File: config.mk
export PLATFORM = ihp-sg13g2
export DESIGN_NAME = btb_predictor_flat
export DESIGN_NICKNAME = d
export VERILOG_FILES = /design/src/rtl/btb_predictor_if.sv /design/src/rtl/btb_predictor.sv /design/src/flat_wrapper.sv
export SDC_FILE = /design/constraint.sdc
export NUM_CORES = 2
export LEC_CHECK = 0
export BUFFER_PORTS_ARGS = -buffer_cell sg13g2_buf_2
export CORE_UTILIZATION = 30
export DETAILED_ROUTE_END_ITERATION = 10
export REMOVE_ABC_BUFFERS = 1
export SETUP_SLACK_MARGIN = 0.15
export SYNTH_ARGS = -nofsm -noshare
export SYNTH_HDL_FRONTEND = slang
export SYNTH_SLANG_ARGS = --single-unit
File: constraint.sdc
create_clock -name clk -period 3.25 [get_ports clk]
set_input_delay 0.65 -clock clk [delete_from_list [all_inputs] [get_ports clk]]
set_output_delay 0.65 -clock clk [all_outputs]
set_load 0.02 [all_outputs]
File: src/rtl/btb_predictor_if.sv
// Fetch/decode/exec side-band bundle of the branch target buffer.
// master = pipeline side, slave = btb_predictor.
interface btb_predictor_if #(
  parameter int ADDR_W = 32,
  parameter int IDX_W  = 3
);
  logic              f_hit;
  logic [IDX_W-1:0]  f_hit_idx;
  logic [ADDR_W-1:0] f_predict_addr;
  logic              f_predict_valid;
  logic [ADDR_W-1:0] f_pc;
  logic              d_alloc;
  logic [ADDR_W-1:0] d_pc;
  logic [ADDR_W-1:0] d_target;
  logic              x_update;
  logic [IDX_W-1:0]  x_idx;
  logic [ADDR_W-1:0] x_pc;
  logic              x_taken;
  logic [ADDR_W-1:0] x_target;

  modport master (
    output f_pc, d_alloc, d_pc, d_target, x_update, x_idx, x_pc, x_taken, x_target,
    input  f_hit, f_hit_idx, f_predict_addr, f_predict_valid
  );

  modport slave (
    input  f_pc, d_alloc, d_pc, d_target, x_update, x_idx, x_pc, x_taken, x_target,
    output f_hit, f_hit_idx, f_predict_addr, f_predict_valid
  );
endinterface

File: src/rtl/btb_predictor.sv
// Branch target buffer with 2-bit saturating counters, unique-tag allocation and tag-checked training.
// Optional BTB_PERF_CNT_EN adds saturating hit/update/mispredict counters.
module btb_predictor #(
  parameter int         ADDR_W   = 32,
  parameter int         ENTRIES  = 8,
  parameter int         IDX_W    = 3,
  parameter logic [1:0] CNT_INIT = 2'b10
) (
  input  logic        clk,
  input  logic        rst,
`ifdef BTB_PERF_CNT_EN
  output logic [31:0] perf_hits,
  output logic [31:0] perf_updates,
  output logic [31:0] perf_mispred,
`endif
  btb_predictor_if.slave bus
);

  logic [ADDR_W-1:0]  tag_q [ENTRIES];
  logic [ADDR_W-1:0]  tag_d [ENTRIES];
  logic [ADDR_W-1:0]  tgt_q [ENTRIES];
  logic [ADDR_W-1:0]  tgt_d [ENTRIES];
  logic [1:0]         cnt_q [ENTRIES];
  logic [1:0]         cnt_d [ENTRIES];
  logic [ENTRIES-1:0] vld_q, vld_d;
  logic [IDX_W-1:0]   rr_q, rr_d;

  logic               hit;
  logic [IDX_W-1:0]   hit_idx;
  logic               present;
  logic               free_found;
  logic [IDX_W-1:0]   free_idx;
  logic [IDX_W-1:0]   victim;
  logic               do_alloc;
  logic               upd_ok;

  function automatic logic [1:0] sat_inc(input logic [1:0] c);
    return (c == 2'b11) ? c : c + 2'b01;
  endfunction

  function automatic logic [1:0] sat_dec(input logic [1:0] c);
    return (c == 2'b00) ? c : c - 2'b01;
  endfunction

  function automatic logic [31:0] sat_inc32(input logic [31:0] v);
    return (v == 32'hFFFF_FFFF) ? v : v + 32'd1;
  endfunction

  // Lookup and allocation search both read pre-edge state only.
  always_comb begin
    hit        = 1'b0;
    hit_idx    = '0;
    present    = 1'b0;
    free_found = 1'b0;
    free_idx   = '0;
    for (int i = 0; i < ENTRIES; i++) begin
      if (vld_q[i] && tag_q[i] == bus.f_pc) begin
        hit     = 1'b1;
        hit_idx = IDX_W'(i);
      end
      if (vld_q[i] && tag_q[i] == bus.d_pc) present = 1'b1;
    end
    for (int i = ENTRIES - 1; i >= 0; i--) begin
      if (!vld_q[i]) begin
        free_found = 1'b1;
        free_idx   = IDX_W'(i);
      end
    end
    victim   = free_found ? free_idx : rr_q;
    do_alloc = bus.d_alloc && !present;
    // A training write aimed at the entry being reallocated is stale by definition.
    upd_ok   = bus.x_update && vld_q[bus.x_idx] && tag_q[bus.x_idx] == bus.x_pc &&
               !(do_alloc && victim == bus.x_idx);
  end

  assign bus.f_hit           = hit;
  assign bus.f_hit_idx       = hit_idx;
  assign bus.f_predict_addr  = hit ? tgt_q[hit_idx] : '0;
  assign bus.f_predict_valid = hit && cnt_q[hit_idx][1];

  always_comb begin
    tag_d = tag_q;
    tgt_d = tgt_q;
    cnt_d = cnt_q;
    vld_d = vld_q;
    rr_d  = rr_q;
    if (upd_ok) begin
      if (bus.x_taken) begin
        cnt_d[bus.x_idx] = sat_inc(cnt_q[bus.x_idx]);
        tgt_d[bus.x_idx] = bus.x_target;
      end else begin
        cnt_d[bus.x_idx] = sat_dec(cnt_q[bus.x_idx]);
      end
    end
    if (do_alloc) begin
      tag_d[victim] = bus.d_pc;
      tgt_d[victim] = bus.d_target;
      cnt_d[victim] = CNT_INIT;
      vld_d[victim] = 1'b1;
      if (!free_found) rr_d = rr_q + 1'b1;
    end
  end

  always_ff @(posedge clk) begin
    tag_q <= tag_d;
    tgt_q <= tgt_d;
    if (rst) begin
      vld_q <= '0;
      rr_q  <= '0;
      cnt_q <= '{default: CNT_INIT};
    end else begin
      vld_q <= vld_d;
      rr_q  <= rr_d;
      cnt_q <= cnt_d;
    end
  end

`ifdef BTB_PERF_CNT_EN
  logic [31:0] perf_hits_q, perf_hits_d;
  logic [31:0] perf_updates_q, perf_updates_d;
  logic [31:0] perf_mispred_q, perf_mispred_d;

  always_comb begin
    perf_hits_d    = hit ? sat_inc32(perf_hits_q) : perf_hits_q;
    perf_updates_d = upd_ok ? sat_inc32(perf_updates_q) : perf_updates_q;
    perf_mispred_d = (upd_ok && (bus.x_taken != cnt_q[bus.x_idx][1])) ?
                     sat_inc32(perf_mispred_q) : perf_mispred_q;
  end

  always_ff @(posedge clk) begin
    if (rst) begin
      perf_hits_q    <= '0;
      perf_updates_q <= '0;
      perf_mispred_q <= '0;
    end else begin
      perf_hits_q    <= perf_hits_d;
      perf_updates_q <= perf_updates_d;
      perf_mispred_q <= perf_mispred_d;
    end
  end

  assign perf_hits    = perf_hits_q;
  assign perf_updates = perf_updates_q;
  assign perf_mispred = perf_mispred_q;
`endif

endmodule

File: src/flat_wrapper.sv
// flat-port wrapper written by rule: the top's interface ports become plain ports
module btb_predictor_flat 
#(
  parameter int         ADDR_W   = 32,
  parameter int         ENTRIES  = 8,
  parameter int         IDX_W    = 3,
  parameter logic [1:0] CNT_INIT = 2'b10
)
  (clk, rst, bus_f_pc, bus_d_alloc, bus_d_pc, bus_d_target, bus_x_update, bus_x_idx, bus_x_pc, bus_x_taken, bus_x_target, bus_f_hit, bus_f_hit_idx, bus_f_predict_addr, bus_f_predict_valid);
  btb_predictor_if #(.ADDR_W(ADDR_W), .IDX_W(IDX_W)) bus_i ();
  input  logic clk;
  input  logic rst;
  input wire logic [$bits(bus_i.f_pc)-1:0] bus_f_pc;
  input wire logic [$bits(bus_i.d_alloc)-1:0] bus_d_alloc;
  input wire logic [$bits(bus_i.d_pc)-1:0] bus_d_pc;
  input wire logic [$bits(bus_i.d_target)-1:0] bus_d_target;
  input wire logic [$bits(bus_i.x_update)-1:0] bus_x_update;
  input wire logic [$bits(bus_i.x_idx)-1:0] bus_x_idx;
  input wire logic [$bits(bus_i.x_pc)-1:0] bus_x_pc;
  input wire logic [$bits(bus_i.x_taken)-1:0] bus_x_taken;
  input wire logic [$bits(bus_i.x_target)-1:0] bus_x_target;
  output wire logic [$bits(bus_i.f_hit)-1:0] bus_f_hit;
  output wire logic [$bits(bus_i.f_hit_idx)-1:0] bus_f_hit_idx;
  output wire logic [$bits(bus_i.f_predict_addr)-1:0] bus_f_predict_addr;
  output wire logic [$bits(bus_i.f_predict_valid)-1:0] bus_f_predict_valid;
  assign bus_i.f_pc = bus_f_pc;
  assign bus_i.d_alloc = bus_d_alloc;
  assign bus_i.d_pc = bus_d_pc;
  assign bus_i.d_target = bus_d_target;
  assign bus_i.x_update = bus_x_update;
  assign bus_i.x_idx = bus_x_idx;
  assign bus_i.x_pc = bus_x_pc;
  assign bus_i.x_taken = bus_x_taken;
  assign bus_i.x_target = bus_x_target;
  assign bus_f_hit = bus_i.f_hit;
  assign bus_f_hit_idx = bus_i.f_hit_idx;
  assign bus_f_predict_addr = bus_i.f_predict_addr;
  assign bus_f_predict_valid = bus_i.f_predict_valid;
  btb_predictor #(.ADDR_W(ADDR_W), .ENTRIES(ENTRIES), .IDX_W(IDX_W), .CNT_INIT(CNT_INIT)) u_core (.clk(clk), .rst(rst), .bus(bus_i));
endmodule
# Yosys cells after proc, flatten, opt, wreduce, memory -nomap -nowiden
# Cells that the tools add are included.
# Widths: inputs -> output; s select.
# word_totals
reg_bits	539
latchBits	0
mem_bits_rw	0
mem_bits_ro	0
in_bits	168
out_inout_bits	37
word_cells	171
mem_count	0
# classes
add_sub_neg	3
n_mul	0
div_mod_pow	0
magnitude_cmp	8
eq_ne	19
shift	0
muxes	78
bitwise	8
reduce_logical	29
# op_table
cell	n
$bwmux 256	3
$mux 256	3
$eq 32x32->1	17
$mux 32	7
$bmux 32 s3	2
$demux 32 s3	2
$mux 16	3
$mux 3	13
$bwmux 16	2
$mux 1	27
$logic_and 1x1->1	25
$mux 2	10
$or 8x8->8	2
$bmux 2 s3	2
$demux 2 s3	2
$ge 4x4->1 const B	3
$not 3->4	3
$and 8x8->8	1
$lt 3x4->1 const B	2
$lt 4x1->1 const B	2
$not 8->8	1
$add 3x1->3 const B	1
$bmux 1 s3	1
$demux 1 s3	1
other kinds (9)	10

# Logic depth before layout (Yosys ltp)
# logic_depth
depth_word	18
ltp_mapped	18
mapped_depth_nobuf	10

# Worst setup path after synthesis
# Ideal clock, no wire load.
# synth_timing
kind	input-to-output
from	in bus_f_pc[4]
to	out bus_f_predict_addr[24]
arrival_ps	2378
required_time_ps	2600
slack_ps	222
path_stages	13
cell_sequence	buf_2 > xor2_1 > nor4_1 > nand4_1 > nor4_1 > o21ai_1 > a21oi_1 > buf_2 > buf_4 > buf_4 > mux2_1 > a221oi_1 > nand2_1
# synth_between
elab_chain_len	14
word_cells_on_any_way	36
# synth_lines
item	line_no	rtl
start, declared	flat_wrapper.sv:13	input wire logic [$bits(bus_i.f_pc)-1:0] bus_f_pc;
$eq 32x32->1	btb_predictor.sv:57	if (vld_q[i] && tag_q[i] == bus.f_pc) begin
$logic_and 1x1->1	btb_predictor.sv:57	
$mux 1	btb_predictor.sv:57	
$mux 2 (2 in series)	btb_predictor.sv:57	
$mux 3 (4 in series)	btb_predictor.sv:57	
$not 3->4 (not written as such)	btb_predictor.sv:78	assign bus.f_predict_addr = hit ? tgt_q[hit_idx] : '0;
$bmux 32 s3	btb_predictor.sv:78	
$mux 32 (not written as such) (2 in series)	btb_predictor.sv:78	
$mux 32 *	btb_predictor.sv:78	
end, declared	flat_wrapper.sv:24	output wire logic [$bits(bus_i.f_predict_addr)-1:0] bus_f_predict_addr;
# Every way passes the cells marked *; elsewhere a longest branch is shown, timed or not. The select of a mux whose other input is x is not followed.

# Final worst setup path
# layout_timing
from	in bus_f_pc[21]
to	out bus_f_predict_addr[26]
# Same word-level chain as after synthesis.

==> impl_metrics.toml <==
[logic_synthesis]
ys.flop_type = "dfrbpq_1"
synth_top_area_share = 0.395
ys_types = 38
netlist_area_um2 = 66800
avgSynthCellArea_um2 = 16.5
synth_seq_cells = 539
yosysSeqAreaShare = 0.395
synth_area_leaders = "dfrbpq_1 (40%), mux2_1 (11%), xnor2_1 (9.2%), nand3_1 (6.2%), nand2_1 (5.0%)"
ys.warnings.count = 1
synth_top_cell_by_area = "dfrbpq_1"
postSynthCellCount = 4055

[die]
taps = 0
fp.dieArea_um2 = 257000
core_um2 = 221000
die_h_um = 507
pin_count = 205
initial_core_util = 0.302
rows = 124
die_x_um = 507

[power]
pwr-share-clk = 0.345
seq_power_share = 0.534
power_leakage_uw = 9.36
p_int_uw = 15200
pwr_density_cell_nw_per_um2 = 241
vdd_drop_max_uv = 12300
power_uw = 19200
swShare = 0.206
p_switching_uw = 3960
pwr-share-comb = 0.121

[drt]
drt_pass1_iterations = 5
wl_per_cell_um = 41.3
drc = 0
drtIter0Drc = 2585
ant_nets = 0
via_per_inst = 6.54
finalWirelength_mm = 202
via_count = 32000

[timing]
setup_viol = 33
drv_fanout = 1
layout_min_cycle_time_ns = 3.62
slew_viol_final = 0
hold_violations = 0
rsz0062_at_grt = "yes"
slew_headroom = 0.786
setup_ws_ns = -0.366
finalCritPeriodShare = 1.11
timing.fmax_mhz = 277
tightest_slew_ns = 0.538
worst_clock_skew_ns = 0.0156

[grt]
track_usage = 0.0988
antenna_found_initial = 0
grt_overflow = 0
grt_pass1_wl_mm = 279
grt_pass1_vias = 31600
grt_max_degree = 17

[clocking]
clk_pin_slew_ns = 0.02
cts_made_buffers = 85
root_buffer = "buf_16"
cts_sinks = 539
cts_tree = "built"
clk_path_buf_depth = 3
hold_buffers = 0
htree_levels = 4
clock_latency_ns = 0.35

[worst_setup_path]
start_kind = "input port"
worst-endpoint-required_ns = 2.60
criticalPathCategory = "in -> out"
crit_fanout = 8
cp.arrival_ns = 2.97
crit_path_end_kind = "output port"

[final_layout]
antenna_cells = 0
final_cell_mix = "dfrbpq_1 (539), tiehi (539), nand3_1 (459)"
syn_to_final_growth_pct = 19.3
postLayoutCellArea_um2 = 79700
nets = 5055
fin_util = 0.361
drive_gt1_frac = 0.147

[outcome]
violations = "max-fanout violations, negative setup slack"
outcome = "finished, violations left"

[worst_hold_path]
min_path_type = "reg -> reg"

[place]
hpwl_mm = 164
place_area_um2 = 73400
gp_congestion = 0.677
placement.io_buffers = 204

[flow_run]
max_cap_violations = 0
## state kept, by name, indices dropped and copies added, names as in the netlist
name,count
u_core.tag_q,256
u_core.cnt_q,16
u_core.tgt_q,256
u_core.vld_q,8
u_core.rr_q,3
## per-stage QoR
step,worst slack [ns],TNS (ns),hold WS (ns),cells
global route,-0.340,-9.54,0.291,4898
global placement,-0.821,-32.46,0.274,4762
CTS,-0.326,-9.35,0.285,4867
finish,-0.366,-9.46,0.282,4898
detailed placement,-0.811,-37.91,0.278,4762
floorplan,-2.94,-323.87,0.265,3864
## worst max-delay path, cell delays in order
cell      delay, ns
buf_16         0.06
buf_8          0.07
xor2_1         0.11
nor4_2         0.29
nand4_1        0.29
nor4_2         0.21
o21ai_1        0.13
a21oi_2        0.16
buf_8          0.13
buf_16         0.08
buf_16         0.07
buf_16         0.07
mux2_1         0.17
a221oi_1       0.21
nand2_2        0.12
buf_8          0.11
## cell type report
| class | count | area, um^2 |
|---|---|---|
| Multi-Input combinational cell | 2735 | 33100 |
| Clock buffer | 98 | 4450 |
| Timing Repair Buffer | 936 | 11500 |
| Fill cell | 13900 | 141000 |
| Tie cell | 539 | 3910 |
| Sequential cell | 539 | 26400 |
| Inverter | 51 | 288 |
## metal layers
| layer | up-vias | routed length, um | track usage |
|---|---|---|---|
| Metal1 | 15200 | - | - |
| Metal2 | 14900 | 89600 | 0.215 |
| Metal3 | 1715 | 94300 | 0.170 |
| Metal4 | 197 | 13700 | 0.00692 |
| Metal5 | - | 4830 | 0.00678 |
## final timing paths
path	cells after the start	end	slack, ns	startpoint
setup / recovery	16	bus_f_predict_addr[26]	-0.37	bus_f_pc[21]
hold / removal	2	u_core.tgt_q[4]	0.28	u_core.tgt_q[4]
setup reg to reg	14	u_core.tgt_q[179]	0.33	u_core.tag_q[86]
hold reg to reg	2	u_core.tgt_q[4]	0.28	u_core.tgt_q[4]
## cell usage after synthesis (3+ instances only)
library cell,n
nor2b_1,19
o21ai_1,39
or4_1,3
nand3b_1,73
or2_1,8
a21oi_1,84
and2_1,66
xnor2_1,423
a22oi_1,87
inv_2,3
buf_2,127
nand2_1,461
buf_1,442
nand4_1,130
mux2_1,414
and3_1,7
inv_1,47
and4_1,9
buf_8,48
nor4_2,3
buf_16,4
mux4_1,27
xor2_1,118
nand3_1,459
nand2b_1,68
a21o_1,10
nor2_1,34
dfrbpq_1,539
buf_4,108
a221oi_1,57
nor4_1,46
nor3_1,19
or3_1,67
## timing repair
item / CTS / global route
setup endpoints to repair: 39 / 112
gates resized for setup: 49 / 110
setup buffers: 7 / 31
pin swaps: 49 / 75
cloned: 0 / 0
## logic make-up after synthesis
family / synth area share
simple gates: 0.201
buf+inv: 0.113
xor+xnor: 0.118
flops: 0.395
mux: 0.128
compound gates: 0.0451
other cells: 0.000109
## power by group through the flow
stage | clock, uW | combinational [uW] | sequential (uW)
floorplan | 0 | 1250 | 10100
global placement | 0 | 2160 | 10300
detailed placement | 0 | 2190 | 10300
CTS | 6600 | 2220 | 10200
global route | 6850 | 2450 | 10300
finish | 6610 | 2320 | 10300
No activity file was read; power rests on OpenSTA's default activity.
